### src/rtl/com_to_fifo_if.sv
`default_nettype none
// +--------------------------------------------------------------------------+
// | Module      : com_to_fifo_if                                             |
// | Description : FIFO-side handshake bundle of the serial-to-FIFO receiver: |
// |               write strobe and byte from the receiver, busy/full status  |
// |               back from the FIFO.                                        |
// | Revision    : 1.0 - initial release                                      |
// +--------------------------------------------------------------------------+
interface com_to_fifo_if;
    logic       fifo_we;
    logic [7:0] forSent;
    logic       fifo_busy;
    logic       fifo_full;

    // Receiver side: produces writes, observes FIFO status.
    modport master (
        output fifo_we,
        output forSent,
        input  fifo_busy,
        input  fifo_full
    );

    // FIFO side: consumes writes, reports its status.
    modport slave (
        input  fifo_we,
        input  forSent,
        output fifo_busy,
        output fifo_full
    );
endinterface
`default_nettype wire

### src/rtl/com_to_fifo.sv
`default_nettype none
// +--------------------------------------------------------------------------+
// | Module      : com_to_fifo                                                |
// | Description : UART receiver that takes bytes in {data, CRC-8} pairs,     |
// |               verifies the CRC (poly 0x07, init 0x00) and writes good    |
// |               data bytes into a FIFO. Sticky error flags                 |
// |               {overrun, crc, parity, frame}.                             |
// |               Optional macro COM_RX_PARITY_EN adds an even-parity bit    |
// |               after bit 7 (8E1); undefined gives plain 8N1.              |
// | Revision    : 1.0 - initial release                                      |
// +--------------------------------------------------------------------------+
module com_to_fifo #(
    parameter int CLKS_PER_BIT = 16,
    parameter int GAP_BITS     = 255
) (
    input  wire           clk,
    input  wire           reset,
    input  wire           enable,
    input  wire           rx,
    com_to_fifo_if.master fifo,
    output logic          isFinish,
    output logic [3:0]    error
);

    localparam int CNT_W     = $clog2(CLKS_PER_BIT);
    localparam int GAP_LIMIT = GAP_BITS * CLKS_PER_BIT;
    localparam int GAP_W     = $clog2(GAP_LIMIT + 1);

    localparam logic [CNT_W-1:0] BIT_LAST  = CNT_W'(CLKS_PER_BIT - 1);
    localparam logic [CNT_W-1:0] HALF_LAST = CNT_W'(CLKS_PER_BIT / 2 - 1);
    localparam logic [GAP_W-1:0] GAP_END   = GAP_W'(GAP_LIMIT);

    typedef enum logic [2:0] {
        IDLE   = 3'd0,
        START  = 3'd1,
        DATA   = 3'd2,
        PARITY = 3'd3,
        STOP   = 3'd4,
        CHECK  = 3'd5,
        WRITE  = 3'd6
    } state_t;

    state_t           state;
    logic             rx_meta;
    logic             rx_sync;
    logic             rx_prev;
    logic [2:0]       sync_vld;
    logic [CNT_W-1:0] bit_cnt;
    logic [2:0]       bit_idx;
    logic [7:0]       shreg;
    logic [7:0]       data_byte;
    logic [7:0]       last_sent;
    logic             phase;
    logic [GAP_W-1:0] gap_cnt;
    logic             err_ovr;
    logic             err_crc;
    logic             err_par;
    logic             err_frm;
`ifdef COM_RX_PARITY_EN
    logic             par_bad;
`endif

    logic fall;
    logic crc_ok;
    logic wr_ok;

    // CRC-8, poly x^8+x^2+x+1, init 0, MSB first, no reflection, no final xor.
    function automatic logic [7:0] crc8(input logic [7:0] d);
        logic [7:0] c;
        c = 8'h00;
        for (int i = 7; i >= 0; i--) begin
            c = {c[6:0], 1'b0} ^ ((c[7] ^ d[i]) ? 8'h07 : 8'h00);
        end
        return c;
    endfunction

    // Two-flop synchronizer plus a delayed copy for falling-edge detection.
    // sync_vld marks when rx_sync/rx_prev hold real line samples, so a line
    // that is already low when reset releases never looks like a fresh edge.
    always_ff @(posedge clk or negedge reset) begin
        if (!reset) begin
            rx_meta  <= 1'b1;
            rx_sync  <= 1'b1;
            rx_prev  <= 1'b1;
            sync_vld <= 3'b000;
        end else begin
            rx_meta  <= rx;
            rx_sync  <= rx_meta;
            rx_prev  <= rx_sync;
            sync_vld <= {sync_vld[1:0], 1'b1};
        end
    end

    assign fall   = sync_vld[2] & rx_prev & ~rx_sync;
    assign crc_ok = (crc8(data_byte) == shreg);

    // The write strobe follows fifo_busy combinationally so the FIFO sees the
    // write in the very first cycle it is free.
    assign wr_ok        = (state == WRITE) && !fifo.fifo_busy && !fifo.fifo_full;
    assign fifo.fifo_we = wr_ok;
    assign isFinish     = wr_ok;
    assign fifo.forSent = wr_ok ? data_byte : last_sent;

`ifndef COM_RX_PARITY_EN
    assign err_par = 1'b0;
`endif

    assign error = {err_ovr, err_crc, err_par, err_frm};

    // Receive FSM: bit timing, pair phase, gap timeout, CRC check, FIFO write.
    // Flags are only cleared in START and only set in other states, so a set
    // can never be lost to a same-cycle clear.
    always_ff @(posedge clk or negedge reset) begin
        if (!reset) begin
            state     <= IDLE;
            bit_cnt   <= '0;
            bit_idx   <= 3'd0;
            shreg     <= 8'h00;
            data_byte <= 8'h00;
            last_sent <= 8'h00;
            phase     <= 1'b0;
            gap_cnt   <= '0;
            err_ovr   <= 1'b0;
            err_crc   <= 1'b0;
            err_frm   <= 1'b0;
`ifdef COM_RX_PARITY_EN
            err_par   <= 1'b0;
            par_bad   <= 1'b0;
`endif
        end else begin
            case (state)
                IDLE: begin
                    // A data byte waiting for its CRC expires after the gap.
                    if (phase) begin
                        if (gap_cnt == GAP_END) begin
                            phase   <= 1'b0;
                            gap_cnt <= '0;
                        end else begin
                            gap_cnt <= gap_cnt + GAP_W'(1);
                        end
                    end
                    if (fall && enable) begin
                        state   <= START;
                        bit_cnt <= '0;
                    end
                end

                START: begin
                    if (bit_cnt == HALF_LAST) begin
                        bit_cnt <= '0;
                        if (rx_sync) begin
                            state <= IDLE;
                        end else begin
                            state   <= DATA;
                            bit_idx <= 3'd0;
                            if (!phase) begin
                                err_ovr <= 1'b0;
                                err_crc <= 1'b0;
                                err_frm <= 1'b0;
`ifdef COM_RX_PARITY_EN
                                err_par <= 1'b0;
`endif
                            end
                        end
                    end else begin
                        bit_cnt <= bit_cnt + CNT_W'(1);
                    end
                end

                DATA: begin
                    if (bit_cnt == BIT_LAST) begin
                        bit_cnt <= '0;
                        shreg   <= {rx_sync, shreg[7:1]};
                        bit_idx <= bit_idx + 3'd1;
                        if (bit_idx == 3'd7) begin
`ifdef COM_RX_PARITY_EN
                            state <= PARITY;
`else
                            state <= STOP;
`endif
                        end
                    end else begin
                        bit_cnt <= bit_cnt + CNT_W'(1);
                    end
                end

`ifdef COM_RX_PARITY_EN
                PARITY: begin
                    if (bit_cnt == BIT_LAST) begin
                        bit_cnt <= '0;
                        state   <= STOP;
                        par_bad <= ^{shreg, rx_sync};
                        if (^{shreg, rx_sync}) begin
                            err_par <= 1'b1;
                        end
                    end else begin
                        bit_cnt <= bit_cnt + CNT_W'(1);
                    end
                end
`endif

                STOP: begin
                    if (bit_cnt == BIT_LAST) begin
                        bit_cnt <= '0;
                        if (!rx_sync) begin
                            err_frm <= 1'b1;
                            phase   <= 1'b0;
                            state   <= IDLE;
`ifdef COM_RX_PARITY_EN
                        end else if (par_bad) begin
                            phase <= 1'b0;
                            state <= IDLE;
`endif
                        end else if (!phase) begin
                            data_byte <= shreg;
                            phase     <= 1'b1;
                            gap_cnt   <= '0;
                            state     <= IDLE;
                        end else begin
                            state <= CHECK;
                        end
                    end else begin
                        bit_cnt <= bit_cnt + CNT_W'(1);
                    end
                end

                CHECK: begin
                    if (crc_ok) begin
                        state <= WRITE;
                    end else begin
                        err_crc <= 1'b1;
                        phase   <= 1'b0;
                        state   <= IDLE;
                    end
                end

                WRITE: begin
                    if (!fifo.fifo_busy) begin
                        if (fifo.fifo_full) begin
                            err_ovr <= 1'b1;
                        end else begin
                            last_sent <= data_byte;
                        end
                        phase <= 1'b0;
                        state <= IDLE;
                    end
                end

                default: begin
                    state <= IDLE;
                end
            endcase
        end
    end

endmodule
`default_nettype wire

### src/flat_wrapper.sv
// flat-port wrapper written by rule: the top's interface ports become plain ports
module com_to_fifo_flat 
#(
    parameter int CLKS_PER_BIT = 16,
    parameter int GAP_BITS     = 255
)
  (clk, reset, enable, rx, isFinish, error, fifo_fifo_we, fifo_forSent, fifo_fifo_busy, fifo_fifo_full);
  com_to_fifo_if fifo_i ();
  input  wire clk;
  input  wire reset;
  input  wire enable;
  input  wire rx;
  output logic isFinish;
  output logic [3:0] error;
  output wire logic [$bits(fifo_i.fifo_we)-1:0] fifo_fifo_we;
  output wire logic [$bits(fifo_i.forSent)-1:0] fifo_forSent;
  input wire logic [$bits(fifo_i.fifo_busy)-1:0] fifo_fifo_busy;
  input wire logic [$bits(fifo_i.fifo_full)-1:0] fifo_fifo_full;
  assign fifo_fifo_we = fifo_i.fifo_we;
  assign fifo_forSent = fifo_i.forSent;
  assign fifo_i.fifo_busy = fifo_fifo_busy;
  assign fifo_i.fifo_full = fifo_fifo_full;
  com_to_fifo #(.CLKS_PER_BIT(CLKS_PER_BIT), .GAP_BITS(GAP_BITS)) u_core (.clk(clk), .reset(reset), .enable(enable), .rx(rx), .fifo(fifo_i), .isFinish(isFinish), .error(error));
endmodule
### config.mk
export PLATFORM = ihp-sg13g2
export DESIGN_NAME = com_to_fifo_flat
export DESIGN_NICKNAME = d
export VERILOG_FILES = /design/src/rtl/com_to_fifo_if.sv /design/src/rtl/com_to_fifo.sv /design/src/flat_wrapper.sv
export SDC_FILE = /design/constraint.sdc
export NUM_CORES = 1
export LEC_CHECK = 0
export BUFFER_PORTS_ARGS = -buffer_cell sg13g2_buf_2
export CORE_ASPECT_RATIO = 0.5
export CORE_UTILIZATION = 50
export CTS_CLUSTER_SIZE = 6
export DETAILED_ROUTE_END_ITERATION = 12
export MAX_ROUTING_LAYER = Metal4
export PLACE_DENSITY_LB_ADDON = 0.1
export SLEW_MARGIN = 10
export SYNTH_ARGS = -nofsm -noshare
export SYNTH_HDL_FRONTEND = slang
export SYNTH_SLANG_ARGS = --single-unit
### constraint.sdc
create_clock -name clk -period 1.43 [get_ports clk]
set_input_delay 0.0715 -clock clk [delete_from_list [all_inputs] [get_ports clk]]
set_output_delay 0.0715 -clock clk [all_outputs]
set_load 0.03 [all_outputs]
## Word level (Yosys, flattened, before mapping)

Index checks and enable logic that the tools add are counted.

| word-level totals | value |
|---|---|
| flip-flop bits (word level) | 56 |
| bits of input ports | 6 |
| output and inout bits | 14 |
| logic and storage cells | 139 |

| cells by class | value |
|---|---|
| add/subtract/negate cells | 3 |
| equality and inequality tests | 24 |
| muxes and demuxes | 52 |
| bitwise operators | 20 |
| reduce and logical (&&, ||, !) cells | 25 |

Operators by type and width:

| kind | number |
|---|---|
| two-way mux 12 bit | 5 |
| two-way mux 3 bit | 20 |
| bitwise XOR 8 bit | 7 |
| case mux 12 bit (2 select lines) | 1 |
| case mux 3 bit (6 select lines) | 1 |
| AND reduction 6 bit | 3 |
| two-way mux 1 bit | 14 |
| != test 2 x 1 -> 1 bit (second input constant) | 7 |
| != test 2 bit (second input constant) | 7 |
| adder 12 x 1 -> 12 bit (second input constant) | 1 |
| == test 12 bit (second input constant) | 1 |
| == test 3 bit (second input constant) | 4 |
| two-way mux 4 bit | 3 |
| case mux 4 bit (3 select lines) | 1 |
| AND reduction 4 bit | 3 |
| AND reduction 5 bit | 2 |
| nonzero test 2 bit | 5 |
| == test 8 bit | 1 |
| two-way mux 8 bit | 1 |
| case mux 1 bit (2 select lines) | 3 |
| case mux 3 bit (2 select lines) | 1 |
| bitwise XOR 1 bit | 6 |
| adder 4 x 1 -> 4 bit (second input constant) | 1 |
| == test 4 x 3 -> 1 bit (second input constant) | 1 |
| other kinds (17) | 25 |

## Longest topological paths before layout

Gate-level depths: netlist of run 1.

| depth | value |
|---|---|
| depth after elaboration | 24 |
| mapped depth | 8 |
| gate-level depth less buffers | 6 |

## Worst setup path before layout of run 1

OpenSTA, ideal clock, no wires.

| timing path | value |
|---|---|
| kind | register -> register |
| start point | register u_core.state[2] |
| end point | register u_core.last_sent[7] |
| library setup time | 0.220 ns |
| arrival time | 1.025 ns |
| required time | 1.210 ns |
| path slack | 0.185 ns |
| stages on the path, launching flop included | 5 |
| buffers on the path | 1 |
| period minus slack after synthesis | 1.245 ns |
| path through | dfrbpq_1 -> inv_1 -> or4_1 -> buf_1 -> o21ai_1 |

| on the way | value |
|---|---|
| longest elaborated chain between the ends | 2 |

Ends and longest elaborated chain:

| element | RTL line | source |
|---|---|---|
| start: declaration | com_to_fifo.sv:43 | `state_t state;` |
| start signal: assignment | com_to_fifo.sv:115 | `state <= IDLE;` |
| start signal: assignment | com_to_fifo.sv:143 | `state <= START;` |
| start signal: assignment | com_to_fifo.sv:152 | `state <= IDLE;` |
| == test 3 bit | com_to_fifo.sv:131 | `case (state)` |
| AND reduction 3 bit (no line) | n/a |  |
| end signal: assignment | com_to_fifo.sv:242 | `last_sent <= data_byte;` |
| end: declaration | com_to_fifo.sv:52 | `logic [7:0] last_sent;` |

No other way between the ends.
A chain may end at the register's enable or synchronous reset.

## Worst setup path in the final report of run 1

| timing path | value |
|---|---|
| start point | register u_core.state[1] |
| end point | output port fifo_forSent[1] |

| on the way | value |
|---|---|
| longest elaborated chain between the ends | 4 |

Ends and longest elaborated chain:

| element | RTL line | source |
|---|---|---|
| == test 3 bit | com_to_fifo.sv:99 | `assign wr_ok = (state == WRITE) && !fifo.fifo_busy && !fifo.fifo_full;` |
| logical AND 1 bit (2 in series) | com_to_fifo.sv:99 |  |
| two-way mux 8 bit | com_to_fifo.sv:102 | `assign fifo.forSent = wr_ok ? data_byte : last_sent;` |
| end: declaration | flat_wrapper.sv:16 | `output wire logic [$bits(fifo_i.forSent)-1:0] fifo_forSent;` |

No other way between the ends.

==> summary.txt, run 1 <==
Status
  – Outcome: finished, final reports clean

Critical path
  – Reg-to-Reg Start: u_core.data_byte[7]
  – Worst EP required: about 1.4 ns
  – Crit Path Category: reg -> out
  – R2r setup slk: ~0.14 ns
  – Crit end category: output port
  – Crit path launch: u_core.state[1]
  – CP max FO: 8
  – Crit path launch type: register
  – FF-to-FF path depth: 6
  – Data arrival, critical path: between 1 and 1.5 ns
  – Reg2reg end: u_core.state[1]

STA
  – Final hold violations: 0
  – RSZ-0062 raised after global routing: false
  – TNS Setup: 0 ns
  – Fin Clk Skew: around 0.0052 ns
  – Tightest Pin Transition: between 0.2 and 0.25 ns
  – Setup violators final: 0
  – Max_slew headroom: 0.904
  – Fin worst setup slack: roughly 0.11 ns
  – Period utilization: 0.924
  – Hold_ws: approximately 0.12 ns
  – FMAX: between 700 and 800 MHz
  – Slew Limit Fails: 0
  – Max-fanout violation count: 0
  – Final min period: ~1.3 ns

Synthesis
  – Register area share after synthesis: 0.518
  – Primary FF master, synth: dfrbpq_1
  – Syn_area_per_cell: roughly 18 um^2
  – Dominant cell type by area after synthesis: dfrbpq_1
  – Synth top area cells: dfrbpq_1 (52%), mux2_1 (7.9%), o21ai_1 (4.8%), a21oi_1 (3.4%), nor2_1 (3.2%)
  – Post-Syn Area: around 5300 um^2
  – Synth cell count leaders: dfrbpq_1 (56), o21ai_1 (28), mux2_1 (23), nor2_1 (23), nand2_1 (21)
  – Yosys top cell area share: 0.518
  – Synthesized instance count: between 200 and 300
  – FF+latch count, synth: 56
  – Post-synth net total: between 300 and 400
  – Most frequent cell after synthesis: dfrbpq_1
  – Post-synth cell types: 35
  – Ys Warns: 1

Detailed routing
  – DRT antenna net count: 0
  – DR vias/cell: approximately 6.6
  – Final routed DRC violation total: 0
  – Routed length per instance: between 20 and 25 um
  – Vias: ~2300
  – Drt first pass iters: 4
  – Total Wirelength: 8.41 mm
  – DR iter-0 viols: roughly 160

Placed design
  – Place WS: around 0.11 ns
  – Placer Congestion: a little over 0.6
  – DP HPWL: ~6.4 mm
  – Port buffer count: 18

Floorplanning
  – Top Ports: 20
  – Row Count: 18
  – Initial Utilization: 0.537
  – Area of the core: around 9900 um^2
  – Die Wd: about 180 um
  – Tap Count: 0
  – Die height: roughly 110 um
  – DIE AREA: just under 20000 um^2

Run
  – Maxcap violations: 0

GRT
  – First-pass GRT wire length: approximately 14 mm
  – Initial antenna violation count: 0
  – Largest net degree at the start of global routing: 9
  – Total track usage: 0.0882
  – Overflow after GRT: 0
  – Number of global-route vias before repair: 2315

Hold path
  – Min-delay worst type: in -> async

Layout
  – Layout cell share with drive strength beyond 1: 0.122
  – Core Util, Final: 0.589
  – N_diodes: 0
  – Nets@finish: around 350
  – Area delta synth->final: 9.77%

Power and ir drop
  – Power consumption: between 0.004 and 0.005 W
  – Power Density: 747 nW/um^2
  – Leakage power total: about 280 nW
  – VDD IR max: approximately 0.011 V

CTS
  – Clock Sinks: 56
  – CTS Buf Count: 9
  – Clock root buffer: buf_8
  – Worst-path clk slew: 0.03 ns
  – Clock H-tree levels: 3
  – Worst-Skew Late Latency: 0.18 ns
  – Max Root-Sink Buffers: 2
  – CTS tree: done
## cells by family (layout without fill, tap and decap cells)
| family | Yosys count | count (layout) | synth area share |
|---|---|---|---|
| AO/OA/AOI/OAI | 67 | 67 | 0.128 |
| flip-flops | 56 | 56 | 0.518 |
| multiplexers | 23 | 23 | 0.0788 |
| buffers and inverters | 28 | 72 | 0.0380 |
| other | 2 | 2 | 0.00274 |
| AND/OR/NAND/NOR | 105 | 105 | 0.184 |
| XOR/XNOR | 18 | 18 | 0.0494 |
## cell usage in the layout (no fill, tap or decap), types with 4 or more instances in the layout
cell type / count
nand3_1: 11
nand4_1: 7
xor2_1: 11
o21ai_1: 28
mux2_1: 23
a221oi_1: 6
xnor2_1: 7
inv_1: 14
and4_1: 4
or4_1: 4
buf_2: 22
dfrbpq_1: 56
nor3_1: 4
nor2_1: 23
a22oi_1: 5
nand2_1: 20
a21o_1: 7
buf_1: 24
and2_1: 6
a21oi_1: 20
buf_8: 9
## worst max-delay path, stage by stage, from the launching register on
cell and delay (ns):
dfrbpq_1 0.24, buf_1 0.13, nand2b_2 0.09, or4_1 0.21, buf_4 0.13, mux2_1 0.16, buf_2 0.12
## registers in the layout (all words and copies together) (netlist names)
name,cells
u_core.state,3
u_core.bit_cnt,4
u_core.shreg,8
u_core.err_frm,1
u_core.last_sent,8
u_core.gap_cnt,12
u_core.rx_sync,1
u_core.data_byte,8
u_core.bit_idx,3
u_core.phase,1
u_core.err_ovr,1
u_core.err_crc,1
u_core.rx_prev,1
u_core.rx_meta,1
u_core.sync_vld,3
## per-stage QoR
stage | std cells | cell area, um^2
after global placement | 332 | 5560
after floorplan | 299 | 5290
after global routing | 343 | 5810
final | 343 | 5810
after CTS | 342 | 5790
after detailed placement | 332 | 5560
## per-layer routing
| layer | track usage | share of wire | up-vias | wire [um] |
|---|---|---|---|---|
| Metal3 | 0.0971 | 0.45 | 44 | 3780 |
| Metal2 | 0.164 | 0.53 | 1028 | 4430 |
| Metal4 | 0 | 0.023 | 0 | 192 |
| Metal1 | - | - | 1189 | - |
| Metal5 | - | 0 | - | 0 |
## power by group
| group | internal, W | total (W) | switching [W] |
|---|---|---|---|
| sequential | 0.00240 | 0.00254 | 0.000141 |
| clock | 0.000463 | 0.000817 | 0.000353 |
| combinational | 0.000397 | 0.000984 | 0.000587 |
## worst max path at each step
stage	to
2_1_floorplan	u_core.last_sent[7]
3_3_place_gp	u_core.state[1]
3_5_place_dp	u_core.state[2]
4_1_cts	fifo_forSent[2]
5_1_grt	fifo_forSent[2]
6_report	fifo_forSent[1]
## final cells by class
class	instances	area [um^2]
clock buffer	9	212
inverter	14	76.2
fill	529	4050
sequential	56	2740
multi-input combinational	213	2350
timing repair buffer	49	419
tie	2	14.5
## repair_timing
| action | 4_1_cts | 5_1_grt |
|---|---|---|
| endpoints found under the hold margin | 1 | 0 |
| setup endpoints to repair | 0 | 9 |
| gates resized for setup | 0 | 4 |
| setup buffers | 0 | 1 |
| hold buffers | 1 | 0 |
Power figures use the tool's default switching activity.
==> inputs of run 2 (changes only) <==
CORE_MARGIN = 35   (was unset)
==> run 2 against run 1 <==
  * Sequential share of layout area up 0.15 points
  * Wire length up 5.4%
  * Non-clock buffer count down 3
  * Combinational power down 2%
  * Total power up 0.15%
  * Hold slack better by 0.016 ns
  * Final cell count down 0.87%
  * Critical path type is now reg -> reg
  * Highest routed layer unchanged
==> summary.txt, run 2 (same netlist as run 1, synthesis figures left out) <==
Status
  – Outcome: finished, final reports clean

Hold path
  – Min-delay worst type: in -> async

Detailed routing
  – Total Wirelength: about 9 mm
  – DR iter-0 viols: roughly 90
  – DRT antenna net count: 0
  – Vias: about 2300
  – Final routed DRC violation total: 0
  – Drt first pass iters: 4
  – Routed length per instance: 26.1 um
  – DR vias/cell: between 6 and 7

Floorplanning
  – Top Ports: 20
  – Die Wd: ~220 um
  – Die height: about 140 um
  – Initial Utilization: 0.535
  – Area of the core: 9900 um^2
  – Row Count: 18
  – DIE AREA: 30800 um^2
  – Tap Count: 0

Power and ir drop
  – VDD IR max: approximately 0.013 V
  – Switching power: 0.00109 W
  – Clock power share: 0.188
  – Power Density: approximately 750 nW/um^2
  – Combinational share of power: 0.223
  – Reg power frac: 0.589
  – Internal power: 0.00325 W
  – Leakage power total: approximately 290 nW
  – Switching share of power: 0.252

Layout
  – Largest register FFs: 12
  – Layout cell share with drive strength beyond 1: 0.129
  – Area delta synth->final: 9.49%
  – Most common cell after layout, fill and taps aside: dfrbpq_1
  – Post-route cell area: a little under 6000 um^2
  – Nets@finish: about 350
  – Most frequent cells in the layout: dfrbpq_1 (55), o21ai_1 (28), mux2_1 (23), nor2_1 (23), buf_2 (23)
  – N_diodes: 0
  – Largest Register: u_core.gap_cnt
  – Final cell count without fillers: 340
  – Fill cells: 519
  – Core Util, Final: 0.586

STA
  – Final min period: 1.36 ns
  – Max_slew headroom: 0.880
  – Max-fanout violation count: 0
  – Tightest Pin Transition: 0.300 ns
  – Period utilization: 0.948
  – Fin Clk Skew: 0.00604 ns
  – Final hold violations: 0
  – Setup violators final: 0
  – Slew Limit Fails: 0
  – FMAX: around 740 MHz

Critical path
  – Crit end category: register
  – Crit Path Category: reg -> reg
  – Data arrival, critical path: about 1.4 ns
  – CP max FO: 7
  – Crit path launch type: register
  – Worst EP required: around 1.5 ns

GRT
  – Largest net degree at the start of global routing: 9
  – Overflow after GRT: 0
  – Initial antenna violation count: 0
  – Total track usage: 0.0543
  – Number of global-route vias before repair: 2311
  – First-pass GRT wire length: approximately 14 mm

CTS
  – Clock Sinks: 56
  – CTS Buf Count: 9
  – Clock root buffer: buf_8
  – CTS tree: done
  – Worst-Skew Late Latency: 0.18 ns
  – Worst-path clk slew: ~0.04 ns
  – Clock H-tree levels: 3
  – Max Root-Sink Buffers: 2

Placed design
  – Port buffer count: 18
  – Placer Congestion: roughly 0.6
  – DP Area: ~5500 um^2
  – DP HPWL: 6.76 mm
  – Placed Instances: approximately 330

Run
  – Maxcap violations: 0
-- run 2: cell types whose count changed in the layout (fill, tap and decap cells not counted), sizes merged --
cell,delta
buf,-3
-- run 2: metrics by stage --
stage	power, W	TNS (ns)	setup WS [ns]	hold WS (ns)
after floorplan	0.00327	0	0.185	0.122
after global placement	0.00348	0	0.0359	0.181
after detailed placement	0.00350	0	0.0235	0.182
after CTS	0.00434	0	0.00421	0.122
after global routing	0.00454	-0.00447	-0.00348	0.126
final	0.00435	0	0.0743	0.132
-- run 2: layout make-up --
class                      instances  area, um^2  area share
multi-input combinational        213        2340       0.404
tie                                2        14.5     0.00250
clock buffer                       9         212      0.0366
timing repair buffer              46         399      0.0689
inverter                          14        81.6      0.0141
sequential                        56        2750       0.474
-- run 2: critical path, cell delays in order (launching register included) --
cell and delay [ns]:
dfrbpq_1 0.25, and4_1 0.22, nand4_1 0.12, buf_2 0.11, buf_1 0.07, buf_1 0.10
buf_1 0.18, mux2_1 0.17
-- run 2: final timing paths --
| kind | slack [ns] | end | from | cells after the start |
|---|---|---|---|---|
| worst min-delay path | 0.13 | u_core.last_sent[2] | reset | 1 |
| min in group clk | 0.14 | u_core.err_ovr | fifo_fifo_busy | 4 |
| worst max-delay path | 0.07 | u_core.data_byte[4] | u_core.bit_cnt[3] | 7 |
| worst max register to register | 0.07 | u_core.data_byte[4] | u_core.bit_cnt[3] | 7 |
| worst min register to register | 0.19 | u_core.sync_vld[1] | u_core.sync_vld[0] | 0 |
| max in group asynchronous | 0.84 | u_core.gap_cnt[7] | reset | 3 |
-- run 2: power groups by stage --
stage               Combinational [W]  Sequential, W  Clock (W)
floorplan                    0.000749        0.00252          0
global placement             0.000922        0.00256          0
detailed placement           0.000932        0.00257          0
CTS                          0.000942        0.00255   0.000843
global route                  0.00107        0.00258   0.000897
finish                       0.000969        0.00256   0.000818
-- run 2: metal layers --
layer	GRT usage	routed length, um	share of wire
Metal2	0.0894	4570	0.52
Metal3	0.0694	4120	0.47
Metal4	0	165	0.019
Metal5	-	0	0
-- run 2: timing repair --
action / in CTS / in global routing
setup buffers: 0 / 3
endpoints found under the hold margin: 1 / 0
endpoints found under the setup margin: 6 / 22
pin swaps: 0 / 0
hold buffers: 1 / 0
resized for setup: 1 / 5
